`config.mk`:
```
export PLATFORM = asap7
export DESIGN_NAME = display_axil_cfg_arbiter
export DESIGN_NICKNAME = d
export VERILOG_FILES = /design/src/rtl/display_axil_cfg_arbiter.sv
export SDC_FILE = /design/constraint.sdc
export NUM_CORES = 1
export LEC_CHECK = 0
export ABC_AREA = 1
export BUFFER_PORTS_ARGS = -buffer_cell BUFx2_ASAP7_75t_R
export CORE_MARGIN = 1
export CORE_UTILIZATION = 26
export CORNER = WC
export DETAILED_ROUTE_END_ITERATION = 10
export GPL_TIMING_DRIVEN = 1
export PLACE_DENSITY = 0.6
export SKIP_CTS_REPAIR_TIMING = 1
export SLEW_MARGIN = 30
export SYNTH_ARGS = -nofsm -noshare
export SYNTH_HDL_FRONTEND = slang
export SYNTH_SLANG_ARGS = --single-unit
```
`constraint.sdc`:
```
# times in ps, capacitances in fF
create_clock -name i_axi_clk -period 620 [get_ports i_axi_clk]
set_input_delay 62 -clock i_axi_clk [delete_from_list [all_inputs] [get_ports i_axi_clk]]
set_output_delay 62 -clock i_axi_clk [all_outputs]
set_load 2 [all_outputs]
```
`src/rtl/display_axil_cfg_arbiter.sv`:
```
// display_axil_cfg_arbiter
//   Shares the AXI4-Lite configuration port of the DSI TX controller between
//   two single-beat requesters (port 0: panel init sequencer, port 1: debug
//   host bridge). Round-robin arbitration, one transaction at a time, with a
//   programmable watchdog that aborts a stalled transaction.
// Ports:
//   i_axi_clk / i_arst        clock, asynchronous active-high reset
//   i_req/i_we/i_addr/i_wdata per-port hold-until-ack request (packed per port)
//   o_ack/o_err/o_rdata       one-cycle completion pulse, error flag, read data
//   o_grant/o_busy/o_state    current owner and FSM state for debug
//   o_axi_* / i_axi_*         AXI4-Lite manager side (AW/W/B and AR/R)
module display_axil_cfg_arbiter #(
  parameter int          ADDR_WIDTH = 7,
  parameter logic [15:0] TIMEOUT    = 16'd1024
) (
  input  logic                    i_axi_clk,
  input  logic                    i_arst,
  input  logic [1:0]              i_req,
  input  logic [1:0]              i_we,
  input  logic [2*ADDR_WIDTH-1:0] i_addr,
  input  logic [63:0]             i_wdata,
  output logic [1:0]              o_ack,
  output logic [1:0]              o_err,
  output logic [31:0]             o_rdata,
  output logic [1:0]              o_grant,
  output logic                    o_busy,
  output logic [2:0]              o_state,
  output logic [ADDR_WIDTH-1:0]   o_axi_awaddr,
  output logic                    o_axi_awvalid,
  input  logic                    i_axi_awready,
  output logic [31:0]             o_axi_wdata,
  output logic                    o_axi_wvalid,
  input  logic                    i_axi_wready,
  input  logic                    i_axi_bvalid,
  input  logic [1:0]              i_axi_bresp,
  output logic                    o_axi_bready,
  output logic [ADDR_WIDTH-1:0]   o_axi_araddr,
  output logic                    o_axi_arvalid,
  input  logic                    i_axi_arready,
  input  logic                    i_axi_rvalid,
  input  logic [1:0]              i_axi_rresp,
  input  logic [31:0]             i_axi_rdata,
  output logic                    o_axi_rready
);

  localparam logic [2:0] S_IDLE    = 3'd0;
  localparam logic [2:0] S_WR_REQ  = 3'd1;
  localparam logic [2:0] S_WR_RESP = 3'd2;
  localparam logic [2:0] S_RD_REQ  = 3'd3;
  localparam logic [2:0] S_RD_DATA = 3'd4;
  localparam logic [2:0] S_DONE    = 3'd5;

  logic [2:0]            state_q,   state_d;
  logic [1:0]            grant_q,   grant_d;
  logic                  r_last_q,  r_last_d;
  logic [15:0]           cnt_q,     cnt_d;
  logic                  err_q,     err_d;
  logic [31:0]           rdata_q,   rdata_d;
  logic [ADDR_WIDTH-1:0] awaddr_q,  awaddr_d;
  logic [ADDR_WIDTH-1:0] araddr_q,  araddr_d;
  logic [31:0]           wdata_q,   wdata_d;
  logic                  awvalid_q, awvalid_d;
  logic                  wvalid_q,  wvalid_d;
  logic                  bready_q,  bready_d;
  logic                  arvalid_q, arvalid_d;
  logic                  rready_q,  rready_d;

  logic sel;
  logic timeout_hit;

  // The watchdog fires on the cycle the incremented count would equal
  // TIMEOUT, so a stalled valid is held for exactly TIMEOUT cycles.
  assign timeout_hit = (TIMEOUT != 16'd0) && ((cnt_q + 16'd1) == TIMEOUT);

  always_comb begin
    state_d   = state_q;
    grant_d   = grant_q;
    r_last_d  = r_last_q;
    cnt_d     = cnt_q;
    err_d     = err_q;
    rdata_d   = rdata_q;
    awaddr_d  = awaddr_q;
    araddr_d  = araddr_q;
    wdata_d   = wdata_q;
    awvalid_d = awvalid_q;
    wvalid_d  = wvalid_q;
    bready_d  = bready_q;
    arvalid_d = arvalid_q;
    rready_d  = rready_q;
    // On a tie the port not served last wins; a lone request wins outright.
    sel = (i_req == 2'b11) ? ~r_last_q : i_req[1];

    case (state_q)
      S_IDLE: begin
        if (i_req != 2'b00) begin
          grant_d  = sel ? 2'b10 : 2'b01;
          r_last_d = sel;
          cnt_d    = 16'd0;
          err_d    = 1'b0;
          if (i_we[sel]) begin
            awaddr_d  = sel ? i_addr[2*ADDR_WIDTH-1:ADDR_WIDTH] : i_addr[ADDR_WIDTH-1:0];
            wdata_d   = sel ? i_wdata[63:32] : i_wdata[31:0];
            awvalid_d = 1'b1;
            wvalid_d  = 1'b1;
            state_d   = S_WR_REQ;
          end else begin
            araddr_d  = sel ? i_addr[2*ADDR_WIDTH-1:ADDR_WIDTH] : i_addr[ADDR_WIDTH-1:0];
            arvalid_d = 1'b1;
            state_d   = S_RD_REQ;
          end
        end
      end
      S_WR_REQ: begin
        // AW and W retire independently; move on once neither is pending.
        awvalid_d = awvalid_q & ~i_axi_awready;
        wvalid_d  = wvalid_q & ~i_axi_wready;
        if (!awvalid_d && !wvalid_d) begin
          bready_d = 1'b1;
          state_d  = S_WR_RESP;
        end
      end
      S_WR_RESP: begin
        if (i_axi_bvalid) begin
          bready_d = 1'b0;
          err_d    = (i_axi_bresp != 2'b00);
          state_d  = S_DONE;
        end
      end
      S_RD_REQ: begin
        if (i_axi_arready) begin
          arvalid_d = 1'b0;
          rready_d  = 1'b1;
          state_d   = S_RD_DATA;
        end
      end
      S_RD_DATA: begin
        if (i_axi_rvalid) begin
          rready_d = 1'b0;
          rdata_d  = i_axi_rdata;
          err_d    = (i_axi_rresp != 2'b00);
          state_d  = S_DONE;
        end
      end
      S_DONE: begin
        grant_d = 2'b00;
        state_d = S_IDLE;
      end
      default: begin
        state_d = S_IDLE;
        grant_d = 2'b00;
      end
    endcase

    // Watchdog for every waiting state; an abort overrides any handshake
    // seen in the same cycle.
    if (state_q inside {S_WR_REQ, S_WR_RESP, S_RD_REQ, S_RD_DATA}) begin
      cnt_d = cnt_q + 16'd1;
      if (timeout_hit) begin
        awvalid_d = 1'b0;
        wvalid_d  = 1'b0;
        bready_d  = 1'b0;
        arvalid_d = 1'b0;
        rready_d  = 1'b0;
        err_d     = 1'b1;
        state_d   = S_DONE;
      end
    end
  end

  always_ff @(posedge i_axi_clk or posedge i_arst) begin
    if (i_arst) begin
      state_q   <= S_IDLE;
      grant_q   <= 2'b00;
      r_last_q  <= 1'b1;
      cnt_q     <= 16'd0;
      err_q     <= 1'b0;
      rdata_q   <= 32'd0;
      awaddr_q  <= '0;
      araddr_q  <= '0;
      wdata_q   <= 32'd0;
      awvalid_q <= 1'b0;
      wvalid_q  <= 1'b0;
      bready_q  <= 1'b0;
      arvalid_q <= 1'b0;
      rready_q  <= 1'b0;
    end else begin
      state_q   <= state_d;
      grant_q   <= grant_d;
      r_last_q  <= r_last_d;
      cnt_q     <= cnt_d;
      err_q     <= err_d;
      rdata_q   <= rdata_d;
      awaddr_q  <= awaddr_d;
      araddr_q  <= araddr_d;
      wdata_q   <= wdata_d;
      awvalid_q <= awvalid_d;
      wvalid_q  <= wvalid_d;
      bready_q  <= bready_d;
      arvalid_q <= arvalid_d;
      rready_q  <= rready_d;
    end
  end

  assign o_ack         = (state_q == S_DONE) ? grant_q : 2'b00;
  assign o_err         = (state_q == S_DONE && err_q) ? grant_q : 2'b00;
  assign o_rdata       = rdata_q;
  assign o_grant       = grant_q;
  assign o_busy        = (state_q != S_IDLE);
  assign o_state       = state_q;
  assign o_axi_awaddr  = awaddr_q;
  assign o_axi_awvalid = awvalid_q;
  assign o_axi_wdata   = wdata_q;
  assign o_axi_wvalid  = wvalid_q;
  assign o_axi_bready  = bready_q;
  assign o_axi_araddr  = araddr_q;
  assign o_axi_arvalid = arvalid_q;
  assign o_axi_rready  = rready_q;

endmodule

```
==> impl_results.md, run 1 <==
- Final WL: 2110 um
- CTS clock-pin slew for the worst setup and hold paths: around 45 ps
- #FFs+latches synth: approximately 110
- CP Class: reg2reg
- Ys async rst share: 1.00
- Largest net degree at the start of global routing: 46
- Max-cap violations: 0
- Layout area overhead: 31.2%
- Post-Layout Inst Area: ~110 um^2
- CTS tree: built
- Avg Cell Area, Syn: around 0.13 um^2
- Remaining Overflow, GRT: 0
- Total negative slack: 0 ps
- Clk root buf: BUFx4
- Slew of the pin with the lowest slew margin: about 180 ps
- Routability Congestion: approximately 0.54
- Status: finished, final reports clean
- Hold Path Cell Cnt: 3
- Crit end category: register
- FMAX: between 2 and 2.5 GHz
- Worst skew pair latency: 99 ps
- H-tree Lvls: 3
- Fraction of layout cells with a size suffix above 1: 0.328
- Filler cell count: 1619
- Synth Instances: 651
- Req. time, crit path: 695 ps
- DR iter-0 viols: 148
- CTS Buf Count: 9
- Initial Utilization: 0.265
- Core Util, Final: 0.348
- Crit path arrival time: between 500 and 600 ps
- YS warnings: 1
- Most common cell after layout, fill and taps aside: BUFx2
- Seq/Total Area, Yosys: 0.470
- Max Clock Skew: between 7 and 8 ps
- Post-synthesis cell type count: 31
- DR vias/cell: slightly above 6
- Dpl cells: around 1100
- Hold Path Class: in2reg
- Final period util: 0.796
- Main synth FF type: DFFASRHQNx1
- Row count: 66
- LEAKAGE: 1040 nW
- Die Width: just over 20 um
- Remaining antenna violation count: 0
- Count of input and output buffers: between 200 and 250
- Critical Path Start Type: register
- Pwr Density: approximately 6900 nW/um^2
- Antenna fix cells: 0
- Commonest non-fill, non-tap cells in the layout: 258 x BUFx2, 123 x INVx1, 118 x AO21x1
- Total power: about 0.00078 W
- Crit path time final: roughly 500 ps
- Final slew viol count: 0
- Fin. Hold Viols: 0
- Worst vdd ir: between 1 and 1.5 mV
- CP Max Fanout: 32
- CTS max path bufs: 2
- Max_slew headroom: 0.423
- RSZ-0062 raised after global routing: no
- Area after DPL: 108 um^2
- Ports: around 220
- WL/cell: 1.88 um
- Vias in the first global route: around 6300
- Die height: ~20 um
- Placed wire-length estimate: around 1600 um
- Final #Nets: around 1100
- Tot GR Track Use: 0.0628
- Clk sinks: ~110
- Via count: just under 7000
- First-pass GRT wire length: approximately 3300 um
- TritonRoute pass-1 iters: 2
- Synth Cell Area: ~86 um^2
- Post-route DRC: 0
- Setup violations, final: 0
- Reg2reg path depth: 8
- Core Box Area: between 300 and 400 um^2
- Full die area: 406 um^2
- Finished Layout Cells: 1126
[cell type report]
type	count	area, um^2	area share
Sequential cell	106	40.2	0.358
Multi-Input combinational cell	373	35.9	0.319
Timing Repair Buffer	264	19.9	0.177
Inverter	129	5.79	0.0515
Tie cell	106	4.64	0.0413
Tap cell	132	3.85	0.0343
Clock buffer	12	1.47	0.0131
Clock inverter	4	0.598	0.00532
[state kept, by name (all words and copies together), names as in the netlist, 2 cells and up]
name	cells
cnt_q	16
o_axi_awaddr	7
o_state	3
o_axi_araddr	7
o_rdata	32
o_grant	2
o_axi_wdata	32
[synth_stat cells (2+ instances only)]
| library cell | count | share of area |
|---|---|---|
| INVx1 | 124 | 0.063 |
| AO21x1 | 118 | 0.12 |
| DFFASRHQNx1 | 106 | 0.47 |
| AND3x1 | 73 | 0.075 |
| NOR2x1 | 69 | 0.071 |
| BUFx2 | 28 | 0.024 |
| NAND2x1 | 22 | 0.022 |
| OA21x2 | 13 | 0.016 |
| AOI21x1 | 11 | 0.015 |
| AND2x2 | 9 | 0.0092 |
| OAI21x1 | 9 | 0.012 |
| BUFx6f | 8 | 0.014 |
| NAND2x2 | 8 | 0.014 |
| AO22x1 | 7 | 0.011 |
| BUFx3 | 6 | 0.0061 |
| AND4x1 | 5 | 0.0060 |
| AO32x1 | 5 | 0.0068 |
| INVx2 | 4 | 0.0027 |
| OR3x1 | 4 | 0.0041 |
| XOR2x2 | 4 | 0.0075 |
| NAND3x1 | 3 | 0.0056 |
| NOR2x2 | 3 | 0.0051 |
| NOR3x1 | 3 | 0.0056 |
| OAI22x1 | 2 | 0.0034 |
[report_power, final]
| group | switching, W | leakage (nW) | total, W | internal (W) |
|---|---|---|---|---|
| sequential | 0.0000396 | 243 | 0.000289 | 0.000249 |
| clock | 0.0000543 | 31.9 | 0.0000919 | 0.0000376 |
| combinational | 0.000212 | 764 | 0.000396 | 0.000184 |
[critical path, stage by stage, from the launching register on]
cell and delay, ps:
DFFASRHQNx1 100, INVx2 25, NAND2x2 19, NAND2x2 41
NOR2x1 32, AOI21x1 47, BUFx2 107, AND3x1 58
AO21x1 25
[path summary, 6_finish.rpt]
check / startpoint / to / slack, ps
max: r_last_q / o_axi_wdata[26] / 127
min: i_axi_rdata[20] / o_rdata[20] / 12
max reg2reg: r_last_q / o_axi_wdata[26] / 127
min reg2reg: o_axi_wdata[15] / o_axi_wdata[15] / 101
max in group asynchronous: i_arst / o_rdata[26] / 421
min in group asynchronous: i_arst / o_axi_araddr[2] / 24
[stage by stage]
stage,hold slack (ps),setup slack [ps]
after floorplan,72.6,206
after global placement,98.1,139
after detailed placement,86.4,131
after CTS,-33.4,127
after global routing,2.94,103
final,11.7,127
[metal layers]
metal | wire length, um | vias up | share of wire | track usage
M1 | - | 2636 | - | -
M2 | 752 | 3626 | 0.36 | 0.132
M3 | 961 | 377 | 0.46 | 0.117
M4 | 184 | 163 | 0.087 | 0.0213
M5 | 213 | 0 | 0.10 | 0.0404
M6 | 0 | 0 | 0 | 0
M7 | 0 | - | 0 | 0
[cell families (layout without fill, tap and decap cells)]
| logic type | Yosys count | after routing | share of synthesized area |
|---|---|---|---|
| AOI/OAI and AO/OA | 166 | 166 | 0.186 |
| xor gates and xnor gates | 5 | 5 | 0.00937 |
| buffers and inverters | 171 | 409 | 0.111 |
| DFF | 106 | 106 | 0.470 |
| other | 1 | 106 | 0.000511 |
| and+or+nand+nor | 202 | 202 | 0.224 |
Power figures use the tool's default switching activity.
==> inputs of run 2 (changes only) <==
Clock period 620 ps to 450 ps, I/O delays scaled along.
==> run 2 against run 1 <==
Clock-buffer cell count shrank 3. Highest routed layer unchanged. Critical path depth shrank 3. Sequential share of layout area shrank 1.2 points. Combinational power grew 46%. Global-route usage is essentially flat. Largest power group unchanged.
==> impl_results.md, run 2 (synthesis results as in run 1) <==
- Status: finished, final reports clean (unchanged)
- Routability Congestion: 0.548 (was 0.537)
- WL/cell: 1.85 um (was 1.88 um)
- DR iter-0 viols: 185 (was 148)
- Slowest Stage Delay on Critical Path: 108 ps (was 107 ps)
- Placed wire-length estimate: 1650 um (about the same)
- Final #Nets: 1167 (was 1114)
- M4 wire length: 181 um (was 184 um)
- Slew of the pin with the lowest slew margin: 217 ps (was 185 ps)
- Min-delay src: i_wdata[31] (was i_axi_rdata[20])
- Register area: 40.2 um^2 (unchanged)
- Clk root buf: BUFx4 (unchanged)
- CTS max path bufs: 2 (unchanged)
- CP startpoint: o_state[0] (was r_last_q)
- Hold Path Class: in2reg (unchanged)
- Count of input and output buffers: 217 (unchanged)
- Area of the multi-input gates: 35.9 um^2 (about the same)
- Setup violations, final: 0 (unchanged)
- Worst vdd ir: 2.16 mV (was 1.37 mV)
- DR vias/cell: 6.02 (was 6.04)
- CTS Buf Count: 9 (unchanged)
- Crit end category: output port (was register)
- Filler cell count: 1626 (was 1619)
- Die height: 20.1 um (unchanged)
- CP Class: reg2out (was reg2reg)
- Remaining antenna violation count: 0 (unchanged)
- Full die area: 406 um^2 (unchanged)
- Pre-CTS WS: 21.6 ps (was 131 ps)
- Clk sinks: 106 (unchanged)
- Ports: 218 (unchanged)
- Vias in the first global route: 6278 (was 6290)
- M2 WL: 805 um (was 752 um)
- CP max-delay cell: DFFASRHQNx1 (was BUFx2)
- Die Width: 20.1 um (unchanged)
- Reg-to-Reg Start: o_state[1] (was r_last_q)
- Largest net degree at the start of global routing: 52 (was 46)
- Pwr Density: 9380 nW/um^2 (was 6910 nW/um^2)
- Max Clock Skew: 9.86 ps (was 7.17 ps)
- Critical path cell sequence: BUFx3, INVx4, AND4x1, AND2x2, BUFx6f (was INVx2, NAND2x2, NAND2x2, NOR2x1, AOI21x1, BUFx2, AND3x1, AO21x1)
- Via count: 7100 (was 6802)
- H-tree Lvls: 3 (unchanged)
- Fraction of layout cells with a size suffix above 1: 0.363 (was 0.328)
- Final WS setup: 15.7 ps (was 127 ps)
- Initial Utilization: 0.265 (unchanged)
- CTS tree: built (unchanged)
- Most common cell after layout, fill and taps aside: BUFx2 (unchanged)
- Dpl cells: 1094 (was 1076)
- Post-route DRC: 0 (unchanged)
- Routed wl M3: 979 um (was 961 um)
- Critical Path Start Type: register (unchanged)
- Max-cap violations: 0 (unchanged)
- Antenna fix cells: 0 (unchanged)
- First-pass GRT wire length: 3240 um (was 3250 um)
- CP Max Fanout: 5 (was 32)
- LEAKAGE: 1100 nW (was 1040 nW)
- Max_slew headroom: 0.322 (was 0.423)
- Core Box Area: 322 um^2 (unchanged)
- Tot GR Track Use: 0.0628 (about the same)
- Fin. Hold Viols: 0 (unchanged)
- Crit path time final: about 430 ps
- Req. time, crit path: 405 ps (was 695 ps)
- Layout area overhead: 35.6% (was 31.2%)
- Finished Layout Cells: 1179 (was 1126)
- FMAX: 2.30 GHz
- Remaining Overflow, GRT: 0 (unchanged)
- Final WL: 2180 um (was 2110 um)
- CTS clock-pin slew for the worst setup and hold paths: 52 ps (was 45 ps)
- Commonest non-fill, non-tap cells in the layout: 300 x BUFx2, 123 x INVx1, 118 x AO21x1 (was 258 x BUFx2, 123 x INVx1, 118 x AO21x1)
- Worst skew pair latency: 102 ps (was 99 ps)
- Crit path arrival time: 389 ps (was 569 ps)
- TritonRoute pass-1 iters: 4 (was 2)
- Final period util: 0.965
- Row count: 66 (unchanged)
- Final slew viol count: 0 (unchanged)
run 2: through the flow:
| stage | util | power [W] | cell area [um^2] | setup TNS (ps) | hold slack, ps |
|---|---|---|---|---|---|
| CTS | 0.343 | 0.00109 | 111 | -10.9 | -40.8 |
| detailed placement | 0.338 | 0.000967 | 109 | 0 | 81.4 |
| global placement | 0.338 | 0.000963 | 109 | 0 | 81.1 |
| finish | 0.360 | 0.00109 | 116 | 0 | 10.4 |
| floorplan | - | 0.000808 | 90.2 | 0 | 55.6 |
| global route | 0.360 | 0.00114 | 116 | -4.71 | 1.64 |
run 2: worst paths after layout:
kind / cells past startpoint / to / slack [ps]
min: 4 / o_axi_wdata[31] / 10
min in group asynchronous: 4 / o_axi_awaddr[6] / 21
min reg2reg: 1 / cnt_q[15] / 100
max: 5 / o_err[0] / 16
max in group asynchronous: 5 / o_axi_wdata[25] / 250
max reg2reg: 8 / cnt_q[15] / 19
run 2: layer usage:
layer	share of wire	vias to the layer above	track usage
M7	0	-	0
M6	0	0	0
M5	0.099	0	0.0399
M4	0.083	168	0.0198
M3	0.45	415	0.116
M2	0.37	3775	0.135
M1	-	2742	-
run 2: worst max-delay path, delay by kind of cell, from the launching register on:
| kind | cells | cell delay [ps] |
|---|---|---|
| flops | 1 | 108 |
| simple gates | 2 | 92 |
| buf+inv | 3 | 85 |
run 2: report_power, final:
part           leakage [nW]  switching, W  internal (W)
sequential              243     0.0000478      0.000343
clock                  27.7     0.0000817     0.0000372
combinational           832      0.000306      0.000272
total                  1100      0.000436      0.000653
run 2: layout make-up:
type	instances	share of cell area
clock inverter	7	0.00816
sequential	106	0.346
tie	106	0.0399
tap	132	0.0332
multi-input combinational	373	0.310
timing repair buffer	317	0.205
clock buffer	9	0.00791
inverter	129	0.0501
